==> config.mk <==
export PLATFORM = ihp-sg13g2
export DESIGN_NAME = frag_zbuf_writer
export DESIGN_NICKNAME = d
export VERILOG_FILES = /design/src/rtl/gpu_pkg.sv /design/src/rtl/frag_fifo.sv /design/src/rtl/frag_zbuf_writer.sv
export SDC_FILE = /design/constraint.sdc
export NUM_CORES = 1
export LEC_CHECK = 0
export BUFFER_PORTS_ARGS = -buffer_cell sg13g2_buf_2
export CORE_AREA = 18 18 365 455
export CTS_BUF_LIST = sg13g2_buf_4
export DETAILED_ROUTE_END_ITERATION = 7
export DIE_AREA = 0 0 383 473
export HOLD_SLACK_MARGIN = 0.02
export PLACE_DENSITY_LB_ADDON = 0.08
export SYNTH_ARGS = -nofsm -noshare
export SYNTH_HDL_FRONTEND = slang
export SYNTH_SLANG_ARGS = --single-unit
==> constraint.sdc <==
create_clock -name CLK_clk -period 5.73 [get_ports CLK_clk]
set_clock_uncertainty 0.05 [all_clocks]
set_input_delay 0.2865 -clock CLK_clk [delete_from_list [all_inputs] [get_ports CLK_clk]]
set_output_delay 0.2865 -clock CLK_clk [all_outputs]
set_load 0.03 [all_outputs]
==> src/rtl/gpu_pkg.sv <==
// Shared types for the fragment depth/colour writer.
//   frag_t      : one rasterised fragment (fixed-point x/y, signed depth, 24-bit colour)
//   state_t     : writer FSM state encoding
//   PIXEL_BYTES : bytes per pixel in both colour and depth buffers
package gpu_pkg;

   localparam int unsigned PIXEL_BYTES = 4;

   typedef struct packed {
      logic signed [31:0] x;
      logic signed [31:0] y;
      logic signed [31:0] z;
      logic        [23:0] rgb;
   } frag_t;

   typedef enum logic [2:0] {
      IDLE,
      CHECK,
      ZREAD,
      ZWAIT,
      ZWRITE,
      CWRITE
   } state_t;

endpackage

==> src/rtl/frag_fifo.sv <==
// Synchronous FIFO for fragments, first-word-fall-through read port.
//   i_clk/i_rst      : clock, asynchronous active-high reset (empties the FIFO)
//   i_push/i_data    : write one entry (ignored when full)
//   i_pop            : discard the head entry (ignored when empty)
//   o_data           : current head entry
//   o_full/o_empty   : occupancy flags
module frag_fifo #(
   parameter int unsigned DEPTH = 4,
   parameter type         T     = logic [31:0]
) (
   input  logic i_clk,
   input  logic i_rst,
   input  logic i_push,
   input  T     i_data,
   input  logic i_pop,
   output T     o_data,
   output logic o_full,
   output logic o_empty
);

   localparam int unsigned AW = (DEPTH > 1) ? $clog2(DEPTH) : 1;
   localparam logic [AW:0] PTR_ONE = 1;

   T            r_mem [DEPTH];
   logic [AW:0] r_wptr;
   logic [AW:0] r_rptr;
   logic        w_push;
   logic        w_pop;

   assign w_push = i_push & ~o_full;
   assign w_pop  = i_pop & ~o_empty;

   // Pointers carry one extra wrap bit so full and empty are distinguishable.
   always_ff @(posedge i_clk or posedge i_rst) begin
      if (i_rst) begin
         r_wptr <= '0;
         r_rptr <= '0;
      end else begin
         if (w_push) r_wptr <= r_wptr + PTR_ONE;
         if (w_pop)  r_rptr <= r_rptr + PTR_ONE;
      end
   end

   always_ff @(posedge i_clk) begin
      if (w_push) r_mem[r_wptr[AW-1:0]] <= i_data;
   end

   assign o_data  = r_mem[r_rptr[AW-1:0]];
   assign o_empty = (r_wptr == r_rptr);
   assign o_full  = (r_wptr[AW] != r_rptr[AW]) && (r_wptr[AW-1:0] == r_rptr[AW-1:0]);

endmodule

==> src/rtl/frag_zbuf_writer.sv <==
// Fragment writer: buffers incoming fragments, clips them to the framebuffer, optionally
// performs a less-than depth test against the Z buffer, and writes depth and colour over an
// Avalon-MM style master port. Keeps written / depth-failed / clipped statistics.
//   CLK_clk, RESET_reset          : clock, asynchronous active-high reset
//   frag_valid/frag_ready         : fragment handshake; frag_x/y fixed-point, frag_z, frag_rgb
//   frame_pointer/z_buffer_pointer: colour and depth buffer base byte addresses
//   clear_stats                   : zero the three counters
//   busy                          : fragment in flight or buffered
//   cnt_written/zfail/clipped     : statistics counters
//   M_*                           : memory master port
module frag_zbuf_writer
   import gpu_pkg::*;
#(
   parameter int unsigned FB_WIDTH   = 640,
   parameter int unsigned FB_HEIGHT  = 480,
   parameter int unsigned FIFO_DEPTH = 4,
   parameter int unsigned FRAC_BITS  = 8,
   parameter bit          ZTEST_EN   = 1'b1
) (
   input  logic        CLK_clk,
   input  logic        RESET_reset,
   input  logic        frag_valid,
   output logic        frag_ready,
   input  logic [31:0] frag_x,
   input  logic [31:0] frag_y,
   input  logic [31:0] frag_z,
   input  logic [23:0] frag_rgb,
   input  logic [31:0] frame_pointer,
   input  logic [31:0] z_buffer_pointer,
   input  logic        clear_stats,
   output logic        busy,
   output logic [31:0] cnt_written,
   output logic [31:0] cnt_zfail,
   output logic [31:0] cnt_clipped,
   output logic [31:0] M_address,
   output logic        M_chipselect,
   output logic        M_read,
   output logic        M_write,
   output logic [31:0] M_writedata,
   input  logic [31:0] M_readdata,
   input  logic        M_readdatavalid,
   input  logic        M_waitrequest
);

   localparam logic signed [31:0] FB_W_S = 32'(FB_WIDTH);
   localparam logic signed [31:0] FB_H_S = 32'(FB_HEIGHT);
   localparam logic        [31:0] FB_W_U = 32'(FB_WIDTH);
   localparam logic        [31:0] PIX_U  = 32'(PIXEL_BYTES);

   state_t             r_state;
   state_t             w_state_nxt;
   frag_t              r_frag;
   frag_t              w_fifo_in;
   frag_t              w_fifo_out;
   logic               w_full;
   logic               w_empty;
   logic               w_pop;
   logic               w_push;
   logic signed [31:0] w_px;
   logic signed [31:0] w_py;
   logic               w_clip;
   logic        [31:0] w_offset;
   logic        [31:0] r_caddr;
   logic        [31:0] r_zaddr;
   logic               w_zpass;
   logic               w_inc_written;
   logic               w_inc_zfail;
   logic               w_inc_clipped;
   logic        [31:0] r_cnt_written;
   logic        [31:0] r_cnt_zfail;
   logic        [31:0] r_cnt_clipped;

   // Not ready while reset is held, so nothing is captured into a FIFO being cleared.
   assign frag_ready = ~w_full & ~RESET_reset;
   assign w_push     = frag_valid & frag_ready;

   always_comb begin
      w_fifo_in     = '0;
      w_fifo_in.x   = frag_x;
      w_fifo_in.y   = frag_y;
      w_fifo_in.z   = frag_z;
      w_fifo_in.rgb = frag_rgb;
   end

   frag_fifo #(
      .DEPTH (FIFO_DEPTH),
      .T     (frag_t)
   ) u_fifo (
      .i_clk   (CLK_clk),
      .i_rst   (RESET_reset),
      .i_push  (w_push),
      .i_data  (w_fifo_in),
      .i_pop   (w_pop),
      .o_data  (w_fifo_out),
      .o_full  (w_full),
      .o_empty (w_empty)
   );

   // Pixel coordinates and byte offset of the working fragment (32-bit wrap-around).
   assign w_px     = $signed(r_frag.x) >>> FRAC_BITS;
   assign w_py     = $signed(r_frag.y) >>> FRAC_BITS;
   assign w_clip   = (w_px < 0) || (w_py < 0) || (w_px >= FB_W_S) || (w_py >= FB_H_S);
   assign w_offset = ($unsigned(w_py) * FB_W_U + $unsigned(w_px)) * PIX_U;

   // Strictly nearer wins; equal depth fails.
   assign w_zpass = $signed(r_frag.z) < $signed(M_readdata);

   always_comb begin
      w_state_nxt = r_state;
      w_pop       = 1'b0;
      unique case (r_state)
         IDLE: begin
            if (!w_empty) begin
               w_pop       = 1'b1;
               w_state_nxt = CHECK;
            end
         end
         CHECK: begin
            if (w_clip)        w_state_nxt = IDLE;
            else if (ZTEST_EN) w_state_nxt = ZREAD;
            else               w_state_nxt = CWRITE;
         end
         ZREAD: begin
            if (!M_waitrequest) w_state_nxt = ZWAIT;
         end
         ZWAIT: begin
            if (M_readdatavalid) w_state_nxt = w_zpass ? ZWRITE : IDLE;
         end
         ZWRITE: begin
            if (!M_waitrequest) w_state_nxt = CWRITE;
         end
         CWRITE: begin
            if (!M_waitrequest) w_state_nxt = IDLE;
         end
         default: w_state_nxt = IDLE;
      endcase
   end

   always_ff @(posedge CLK_clk or posedge RESET_reset) begin
      if (RESET_reset) begin
         r_state <= IDLE;
         r_frag  <= '0;
         r_caddr <= '0;
         r_zaddr <= '0;
      end else begin
         r_state <= w_state_nxt;
         if (w_pop) r_frag <= w_fifo_out;
         // Base pointers are captured once per fragment and held for its bus accesses.
         if (r_state == CHECK) begin
            r_caddr <= frame_pointer + w_offset;
            r_zaddr <= z_buffer_pointer + w_offset;
         end
      end
   end

   // Bus outputs decode from registered state only, so they hold steady under waitrequest.
   always_comb begin
      M_chipselect = 1'b0;
      M_read       = 1'b0;
      M_write      = 1'b0;
      M_address    = '0;
      M_writedata  = '0;
      unique case (r_state)
         ZREAD: begin
            M_chipselect = 1'b1;
            M_read       = 1'b1;
            M_address    = r_zaddr;
         end
         ZWRITE: begin
            M_chipselect = 1'b1;
            M_write      = 1'b1;
            M_address    = r_zaddr;
            M_writedata  = r_frag.z;
         end
         CWRITE: begin
            M_chipselect = 1'b1;
            M_write      = 1'b1;
            M_address    = r_caddr;
            M_writedata  = {8'h00, r_frag.rgb};
         end
         default: ;
      endcase
   end

   assign w_inc_written = (r_state == CWRITE) && !M_waitrequest;
   assign w_inc_zfail   = (r_state == ZWAIT) && M_readdatavalid && !w_zpass;
   assign w_inc_clipped = (r_state == CHECK) && w_clip;

   always_ff @(posedge CLK_clk or posedge RESET_reset) begin
      if (RESET_reset) begin
         r_cnt_written <= '0;
         r_cnt_zfail   <= '0;
         r_cnt_clipped <= '0;
      end else if (clear_stats) begin
         r_cnt_written <= '0;
         r_cnt_zfail   <= '0;
         r_cnt_clipped <= '0;
      end else begin
         if (w_inc_written) r_cnt_written <= r_cnt_written + 32'd1;
         if (w_inc_zfail)   r_cnt_zfail   <= r_cnt_zfail + 32'd1;
         if (w_inc_clipped) r_cnt_clipped <= r_cnt_clipped + 32'd1;
      end
   end

   assign cnt_written = r_cnt_written;
   assign cnt_zfail   = r_cnt_zfail;
   assign cnt_clipped = r_cnt_clipped;
   assign busy        = (r_state != IDLE) || !w_empty;

endmodule

==> results_dict.tcl, run 1 <==
set metrics [dict create \
    synth_comb_area_leader "multiplexers" \
    synth.avg_cell_area_um2 20.1 \
    critPathTopFamily "compound AO/OA/AOI/OAI gates" \
    cts_inserted_buffers 170 \
    grt_pass1_vias 27909 \
    track_usage 0.0921 \
    insertion_delay_ns 0.60 \
    grt_max_degree 17 \
    timing.final.ws_setup_ns 0.713 \
    path_cells "buf_1 > nor2_1 > a21o_1 > a22oi_1 > xnor2_1 > a221oi_1 > o21ai_1 > nand3_1 > and3_1 > or4_1 > nand4_1 > nor2b_1 > a21oi_1 > xnor2_1 > buf_1 > a21oi_1 > a221oi_1 > a22oi_1 > or4_1 > a21o_1 > and3_1 > dlygate4sd3_1 > a221oi_1 > dlygate4sd3_1" \
    yosysTopAreaCell "dfrbpq_1" \
    worst_ep_arrival_time_ns 5.44 \
    die_h_um 473 \
    synthMuxAreaShare 0.205 \
    clock.fmax_ghz 0.199 \
    area_growth_syn_to_layout_pct 16.9 \
    failed_checks "max-fanout violations" \
    post_cts_resized 0 \
    grt_overflow 0 \
    clock-sinks 689 \
    finalSetupViolCount 0 \
    final_util 0.522 \
    yosysTopAreaCellShare 0.502 \
    critPathKind "reg2reg" \
    fin_crit_sh 0.876 \
    drc 0 \
    yosys.area_share.simple 0.112 \
    htree_num_levels 5 \
    drv_slew 0 \
    holdBufCountCts 195 \
    dieArea_um2 181000 \
    vias_per_cell 5.78 \
    critPathCaptureType "register" \
    final_layout_size_suffix_gt1_frac 0.132 \
    num_vias 26069 \
    synth_flop_cell "dfrbpq_1" \
    hold_path.class "in2reg" \
    synth-xor-area-share 0.0637 \
    critPathMaxFanout 8 \
    maxCapViolCount 0 \
    max_stage_delay_ns 0.40 \
    io_buffers 370 \
    dp_hpwl_um 101000 \
    ys_types 43 \
    row_count 115 \
    tritoncts "done" \
    cp-start-kind "register" \
    cp_slowest_cell "dlygate4sd3_1" \
    drv_fanout 1 \
    fp.coreArea_um2 151000 \
    cts_setup_buffers 0 \
    grt_setup_unrepaired "false" \
    dr.pass1.iters 4 \
    synth-compound-area-share 0.0618 \
    ys_top_cells_by_area "dfrbpq_1 50%, mux2_1 15%, mux4_1 5.9%" \
    path_clk_slew_ns 0.05 \
    grt_pass1_wl_um 198000 \
    finalCriticalPeriod_ns 5.02 \
    fin_setup_tns_ns 0 \
    io_pins 387 \
    synthCells 3340 \
    fin_area_um2 78600 \
    routed_wl_um 130000 \
    ys_ff_latch 689 \
    ant_nets 0 \
    wl_per_cell_um 28.9 \
    die_x_um 383 \
    ys_warn_count 1 \
    crit_buf_inv 4 \
    worstPathRequired_ns 6.15 \
    cts_buffer_depth 4 \
    dp_slack_ns 1.10 \
    initial_utilization 0.446 \
    cts_root_buffer "buf_4" \
    power_density_nw_per_um2 315 \
    drt-initial-drc-count 1078 \
    place_area_um2 72400 \
    nNetsFinal 4660 \
    worst_pin_slew_ns 0.783 \
    antenna_found_initial 1 \
    seq_area_frac_synth 0.502 \
    max_slew_margin 0.688 \
    power_mw 24.8 \
    cp_common_cell "a221oi_1" \
    peakVddDrop_uv 39300 \
    hold_viol_final 0 \
    routabilityCongestion 0.519 \
    num_tap_cells 0 \
    outcome "finished, violations left" \
    n_antenna_cell 0 \
    p_leak_nw 4960 \
    syn-cell-area_um2 67200 \
]
==> synthesized netlist by cell type, types with 47 or more instances <==
library cell  instances
nand3_1              72
nor2_1              178
dfrbpq_1            689
xnor2_1             217
a21oi_1             108
mux4_1              104
nand2b_1             56
a22oi_1              62
inv_1               130
buf_1               228
mux2_1              539
o21ai_1             162
nand2_1             262
xor2_1               78
nand4_1              47
==> cells by family after synthesis <==
kind of cell,count (synthesis)
xor gates and xnor gates,295
muxes,644
AOI/OAI and AO/OA,407
other,1
DFF,689
buffers and inverters,442
and+or+nand+nor,862
==> cell type report <==
class | instances | area [um^2]
multi-input cells | 2208 | 29700
inverters | 131 | 715
flip-flops and latches | 689 | 33800
tie cells | 416 | 3020
clock inverters | 65 | 399
fillers | 8330 | 72100
clock buffers | 177 | 2570
repair buffers | 822 | 8410
==> where the power goes <==
part           internal (mW)  switching (mW)  total, mW
sequential              9.57           0.871       10.4
clock                   1.18            1.24       2.42
combinational           6.47            5.44       11.9
total                   17.2            7.55       24.8
==> layout by cell type, fill, tap and decap left out, types with 2 or more instances in the layout <==
cell type        n
mux2_1         539
or4_1            7
xor2_1          78
inv_4            2
nor3_1          39
nand2b_1        56
dfrbpq_1       689
a22oi_1         62
nor4_2           5
and2_1          43
o21ai_1        162
mux4_1         104
a221oi_1        42
xnor2_1        217
or3_2            2
or3_1            9
nand3_1         72
nand2_1        262
nor4_1          27
inv_2           20
nor3_2           3
and3_1          14
a21o_1          33
buf_1          256
nand4_1         47
nor2_2           7
nor2_1         178
buf_4          177
buf_2          371
and4_1          12
tiehi          416
or2_2            2
nand2_2          4
a21oi_1        108
nor2b_1         33
nand3b_1         8
or2_1           29
inv_1          174
dlygate4sd3_1  195
==> flip-flops by register name (all words and copies together), names as in the netlist <==
name and flops:
u_fifo.r_mem 416, u_fifo.r_rptr 3, r_zaddr 32, cnt_clipped 32, r_frag 104, r_state 3
cnt_zfail 32, r_caddr 32, u_fifo.r_wptr 3, cnt_written 32
==> tightest hold or removal path: stages <==
cell	delay, ns
buf_2	0.06
buf_1	0.14
xnor2_1	0.13
xnor2_1	0.09
o21ai_1	0.05
==> metrics by stage <==
step / hold WS (ns) / instances
2_1_floorplan: 0.213 / 3755
3_3_place_gp: 0.222 / 4071
3_5_place_dp: 0.227 / 4071
4_1_cts: 0.0498 / 4508
5_1_grt: 0.0462 / 4508
6_report: 0.138 / 4508
==> metal layers <==
| layer | routed length [um] | global-route usage |
|---|---|---|
| Metal3 | 56500 | 0.146 |
| Metal5 | 0 | 0 |
| Metal2 | 71800 | 0.229 |
| Metal4 | 1950 | 0.00174 |
==> path summary, 6_finish.rpt <==
check,from,endpoint,slack [ns],cells past startpoint
worst max-delay path,r_frag[66],r_zaddr[30],0.71,24
worst min-delay path,z_buffer_pointer[10],r_zaddr[10],0.14,5
worst max register to register,r_frag[66],r_zaddr[30],0.71,24
worst min register to register,r_caddr[18],r_caddr[18],0.24,2
max in group asynchronous,RESET_reset,cnt_clipped[6],3.79,9
min in group asynchronous,RESET_reset,r_frag[16],0.41,3
(Power assumes the default switching activity.)
==> inputs of run 2 (changes only) <==
==> constraint.sdc (replaced) <==
create_clock -name CLK_clk -period 5.73 [get_ports CLK_clk]
set_clock_uncertainty 0.05 [all_clocks]
set_input_delay 1.146 -clock CLK_clk [delete_from_list [all_inputs] [get_ports CLK_clk]]
set_output_delay 1.146 -clock CLK_clk [all_outputs]
set_load 0.03 [all_outputs]
==> run 2 against run 1 <==
  * The run still ends with max-fanout violations unresolved
  * Wire length is 1.0% lower
  * Sequential cell count stayed put
  * Sequential share of layout area is 1.8 points higher
  * First-iteration DRC count is 5.8% higher
  * Via count is 2.9% lower
  * Clock-buffer cell count stayed put
  * Non-clock buffer count is 186 lower
  * Hold slack better by 0.097 ns
  * Die area stayed put
  * Register-to-register slack better by 0.54 ns
  * Final cell count is 4.2% lower
  * Total power is 4.5% lower
  * Critical endpoint is now r_zaddr[31]
==> results_dict.tcl, run 2 (synthesized netlist as in run 1, its figures left out) <==
set metrics [dict create \
    path_clk_slew_ns 0.05 \
    dr.pass1.iters 4 \
    grt_setup_unrepaired "false" \
    htree_num_levels 5 \
    dieArea_um2 181000 \
    hold_viol_final 0 \
    grt_util_metal4 0 \
    worst_pin_slew_ns 0.917 \
    power_density_nw_per_um2 314 \
    whs_path_depth 2 \
    final_layout_size_suffix_gt1_frac 0.138 \
    clock.fmax_ghz 0.223 \
    rr_worst_depth 23 \
    cts_buffer_depth 4 \
    maxCapViolCount 0 \
    critPathCaptureType "register" \
    vias_per_cell 5.86 \
    drv_slew 0 \
    routabilityCongestion 0.520 \
    r2r-end "r_zaddr[31]" \
    cts_root_buffer "buf_4" \
    outcome "finished, violations left" \
    cts_setup_buffers 0 \
    final_common_cell "dfrbpq_1" \
    critPathMaxFanout 8 \
    grt_overflow 0 \
    hp-start "r_zaddr[18]" \
    dp_hpwl_um 100000 \
    finalSetupViolCount 0 \
    ant_nets 0 \
    largest_register_ffs 416 \
    die_x_um 383 \
    worstPathRequired_ns 6.15 \
    timing.rr.start "r_frag[67]" \
    io_pins 387 \
    insertion_delay_ns 0.61 \
    antenna_found_initial 0 \
    layout_common_cells "689 x dfrbpq_1, 539 x mux2_1, 416 x tiehi" \
    holdBufCountCts 0 \
    critPathKind "reg2reg" \
    initial_utilization 0.446 \
    finalCriticalPeriod_ns 4.48 \
    grt_pass1_vias 26901 \
    post_cts_resized 0 \
    worst_ep_arrival_time_ns 4.90 \
    hold_path.class "reg2reg" \
    drv_fanout 1 \
    holdPathEnd "r_zaddr[18]" \
    p_leak_nw 5080 \
    fin_crit_sh 0.782 \
    grt_pass1_wl_um 194000 \
    drc 0 \
    use_metal2 0.230 \
    n_antenna_cell 0 \
    peakVddDrop_uv 20600 \
    tritoncts "done" \
    clock-sinks 689 \
    nNetsFinal 4473 \
    track_usage 0.0910 \
    die_h_um 473 \
    area_growth_syn_to_layout_pct 12.3 \
    failed_checks "max-fanout violations" \
    busiest_layer "Metal2" \
    use_metal3 0.143 \
    fp.coreArea_um2 151000 \
    max_slew_margin 0.634 \
    nFillCells 8566 \
    wl_per_cell_um 29.8 \
    cp-start-kind "register" \
    io_buffers 370 \
    cts_inserted_buffers 169 \
    grt_max_degree 17 \
    final_util 0.501 \
    row_count 115 \
    reg2reg_slack_ns 1.25 \
    fin_setup_tns_ns 0 \
    num_vias 25316 \
    routed_wl_um 129000 \
    num_tap_cells 0 \
    drt-initial-drc-count 1141 \
]
[run 2: cell count changes in the layout (fill, tap and decap cells not counted), sizes merged]
cell and change:
inv -2, dlygate4sd3 -195, buf +9
[run 2: cell type report]
class | count | area, um^2 | share of cell area
inverters | 131 | 717 | 0.00950
flip-flops and latches | 689 | 33800 | 0.447
repair buffers | 636 | 5290 | 0.0701
clock inverters | 63 | 394 | 0.00522
tie cells | 416 | 3020 | 0.0400
multi-input cells | 2208 | 29700 | 0.394
clock buffers | 177 | 2570 | 0.0341
[run 2: worst max-delay path by stage]
stage                             start       endpoint  slack [ns]  depth (start not counted)
after detailed placement  M_readdata[1]  cnt_zfail[27]        0.71                         23
after CTS                    r_frag[67]    r_zaddr[31]        1.23                         23
after floorplan           M_readdata[1]  cnt_zfail[27]        1.52                         24
after global routing         r_frag[67]    r_zaddr[31]        0.64                         24
after global placement    M_readdata[1]  cnt_zfail[27]        0.71                         23
final                        r_frag[67]    r_zaddr[31]        1.25                         23
[run 2: metrics by stage]
stage	hold slack, ns	instance area (um^2)	setup slack, ns	std cells	power (mW)
6_report	0.236	75400	1.25	4320	23.7
5_1_grt	0.246	75400	0.642	4320	25.3
4_1_cts	0.239	75400	1.23	4320	23.8
3_5_place_dp	0.227	72500	0.706	4080	21.4
3_3_place_gp	0.222	72500	0.711	4080	21.3
2_1_floorplan	0.213	70200	1.52	3755	20.0
[run 2: power by group]
part | switching, mW | total, mW | internal (mW)
clock | 1.24 | 2.42 | 1.18
combinational | 5.28 | 10.8 | 5.52
sequential | 0.873 | 10.4 | 9.57
[run 2: routing by layer]
metal,vias to the layer above,wire (um)
Metal1,13738,-
Metal2,11268,71500
Metal3,310,55500
Metal4,0,1920
Metal5,-,0
[run 2: critical path, stage by stage (launching register included)]
cell      delay [ns]
dfrbpq_1        0.20
buf_1           0.16
buf_1           0.20
o21ai_1         0.08
a221oi_1        0.33
mux2_2          0.27
or4_1           0.18
and3_1          0.11
o21ai_1         0.25
a221oi_1        0.18
or4_1           0.25
nand4_1         0.05
nor2b_1         0.17
a21oi_1         0.29
xnor2_1         0.19
buf_1           0.20
a21oi_1         0.10
a221oi_1        0.27
a22oi_1         0.16
or4_1           0.26
a221oi_1        0.14
nand2b_1        0.11
xnor2_1         0.07
o21ai_1         0.08
==> inputs of run 3 (changes only) <==
- clock period: 5.73 -> 4.3 ns (I/O delays scaled with it)
==> run 3 against run 2 <==
  * Critical path depth is the same
  * Register-to-register slack worse by 0.96 ns
  * Global-route usage barely moved
  * Largest cell class unchanged
  * Non-clock buffer count up 45
  * Core utilization rose by 0.27 points
  * The run still ends with max-fanout violations unresolved
  * Hold slack barely moved
  * Wire length grew 0.41%
  * Sequential cell count did not move
  * Cell area is 0.53% higher
  * Critical path type unchanged
  * Via count about the same
==> results_dict.tcl, run 3 (synthesized netlist as in run 1, its figures left out) <==
set metrics [dict create \
    hold_path.class "reg2reg" \
    path_clk_slew_ns 0.04 \
    largest_register_ffs 416 \
    maxCapViolCount 0 \
    holdBufCountCts 0 \
    critPathCaptureType "register" \
    wl_metal4_um 1550 \
    wl_metal3_um 55800 \
    endpoint "r_zaddr[31]" \
    drv_slew 0 \
    final_common_cell "dfrbpq_1" \
    final_layout_size_suffix_gt1_frac 0.142 \
    fin_crit_sh 0.932 \
    clock-sinks 689 \
    routabilityCongestion 0.520 \
    die_h_um 473 \
    crit_start "r_frag[65]" \
    place_area_um2 72700 \
    clock.fmax_ghz 0.250 \
    r2r-end "r_zaddr[31]" \
    outcome "finished, violations left" \
    worstPathRequired_ns 4.72 \
    critPathMaxFanout 8 \
    fin_area_um2 75800 \
    fp.coreArea_um2 151000 \
    tritoncts "done" \
    cts_root_buffer "buf_4" \
    grt_pass1_wl_um 194000 \
    antenna_found_initial 0 \
    grt_util_metal4 0.000418 \
    nNetsFinal 4518 \
    worst_pin_slew_ns 0.830 \
    finalCriticalPeriod_ns 4.01 \
    insertion_delay_ns 0.61 \
    htree_num_levels 5 \
    num_vias 25322 \
    reg2reg_slack_ns 0.29 \
    cts_inserted_buffers 169 \
    routed_wl_um 129000 \
    rr_worst_depth 23 \
    critPathKind "reg2reg" \
    finalSetupViolCount 0 \
    cts_buffer_depth 4 \
    n_antenna_cell 0 \
    initial_utilization 0.446 \
    worst_ep_arrival_time_ns 4.43 \
    track_usage 0.0910 \
    busiest_layer "Metal2" \
    grt_setup_unrepaired "true" \
    wl_metal2_um 72100 \
    max_stage_delay_ns 0.28 \
    timing.rr.start "r_frag[65]" \
    wl_per_cell_um 29.7 \
    grt_overflow 0 \
    hold_viol_final 0 \
    failed_checks "max-fanout violations" \
    grt_max_degree 17 \
    use_metal2 0.228 \
    drt-initial-drc-count 1139 \
    ant_nets 0 \
    path_cells "buf_8 > a21o_1 > a221oi_1 > buf_1 > and3_1 > or4_1 > nand2b_1 > nor4_2 > o21ai_1 > buf_4 > a221oi_1 > or4_1 > nand4_1 > xor2_1 > a221oi_1 > nor4_2 > nand4_1 > a22oi_1 > or4_1 > a221oi_1 > nand2b_1 > xnor2_1 > o21ai_1" \
    cp-start-kind "register" \
    die_x_um 383 \
    drc 0 \
    drv_fanout 1 \
    grt_pass1_vias 26934 \
    use_metal3 0.144 \
    dp_hpwl_um 101000 \
    vias_per_cell 5.81 \
    dr.pass1.iters 5 \
    layout_common_cells "689 x dfrbpq_1, 539 x mux2_1, 416 x tiehi" \
    io_buffers 370 \
    io_pins 387 \
    row_count 115 \
    num_tap_cells 0 \
    cp_common_cell "a221oi_1" \
    dieArea_um2 181000 \
    max_slew_margin 0.669 \
    area_growth_syn_to_layout_pct 12.9 \
    cp_slowest_cell "xor2_1" \
]
-- run 3: cell types whose count changed in the layout (fill, tap and decap cells not counted), moves of 3 or more --
cell and delta:
inv_1 -6, buf_2 +13, inv_2 +3, buf_1 +28, buf_4 +3
-- run 3: final cells by class --
type / instances / area, um^2
Timing Repair Buffer: 681 / 5680
Clock inverter: 60 / 383
Tie cell: 416 / 3020
Clock buffer: 177 / 2570
Fill cell: 8566 / 74800
Inverter: 131 / 717
Sequential cell: 689 / 33800
Multi-Input combinational cell: 2208 / 29700
-- run 3: worst min-delay path by stage --
stage	start	end	slack (ns)	cells after the start
global placement	r_zaddr[8]	r_zaddr[8]	0.22	2
global route	clear_stats	cnt_written[13]	0.23	2
detailed placement	r_caddr[22]	r_caddr[22]	0.23	2
floorplan	r_zaddr[2]	r_zaddr[2]	0.21	2
finish	r_zaddr[24]	r_zaddr[24]	0.24	2
CTS	r_caddr[18]	r_caddr[18]	0.24	2
-- run 3: per-layer routing --
metal | vias to the layer above | share of wire
Metal1 | 13831 | -
Metal2 | 11255 | 0.56
Metal3 | 236 | 0.43
Metal4 | 0 | 0.012
Metal5 | - | 0
-- run 3: per-stage QoR --
stage | hold slack [ns] | setup TNS (ns) | instances | worst slack, ns | utilization
2_1_floorplan | 0.213 | 0 | 3755 | 0.380 | -
3_3_place_gp | 0.222 | -0.651 | 4105 | -0.123 | 0.483
3_5_place_dp | 0.227 | -0.742 | 4105 | -0.123 | 0.483
4_1_cts | 0.239 | 0 | 4343 | 0.00781 | 0.502
5_1_grt | 0.234 | -0.0886 | 4362 | -0.0873 | 0.503
6_report | 0.236 | 0 | 4362 | 0.295 | 0.503
-- run 3: critical path: cells and delay by family (launching register included) --
kind / cells / cell delay (ns)
AOI/OAI and AO/OA: 8 / 1.17
xor gates and xnor gates: 2 / 0.38
buffers and inverters: 3 / 0.35
DFF: 1 / 0.26
and+or+nand+nor: 10 / 1.67
-- run 3: timing repair --
| action | CTS | global route |
|---|---|---|
| endpoints found under the setup margin | 1 | 10 |
| pin swaps | 1 | 9 |
| setup buffers | 1 | 19 |
| gates resized for setup | 0 | 7 |
Power of run 3 is not shown: default switching activity piles up to over one toggle a cycle in this logic, so the estimate is an artifact.
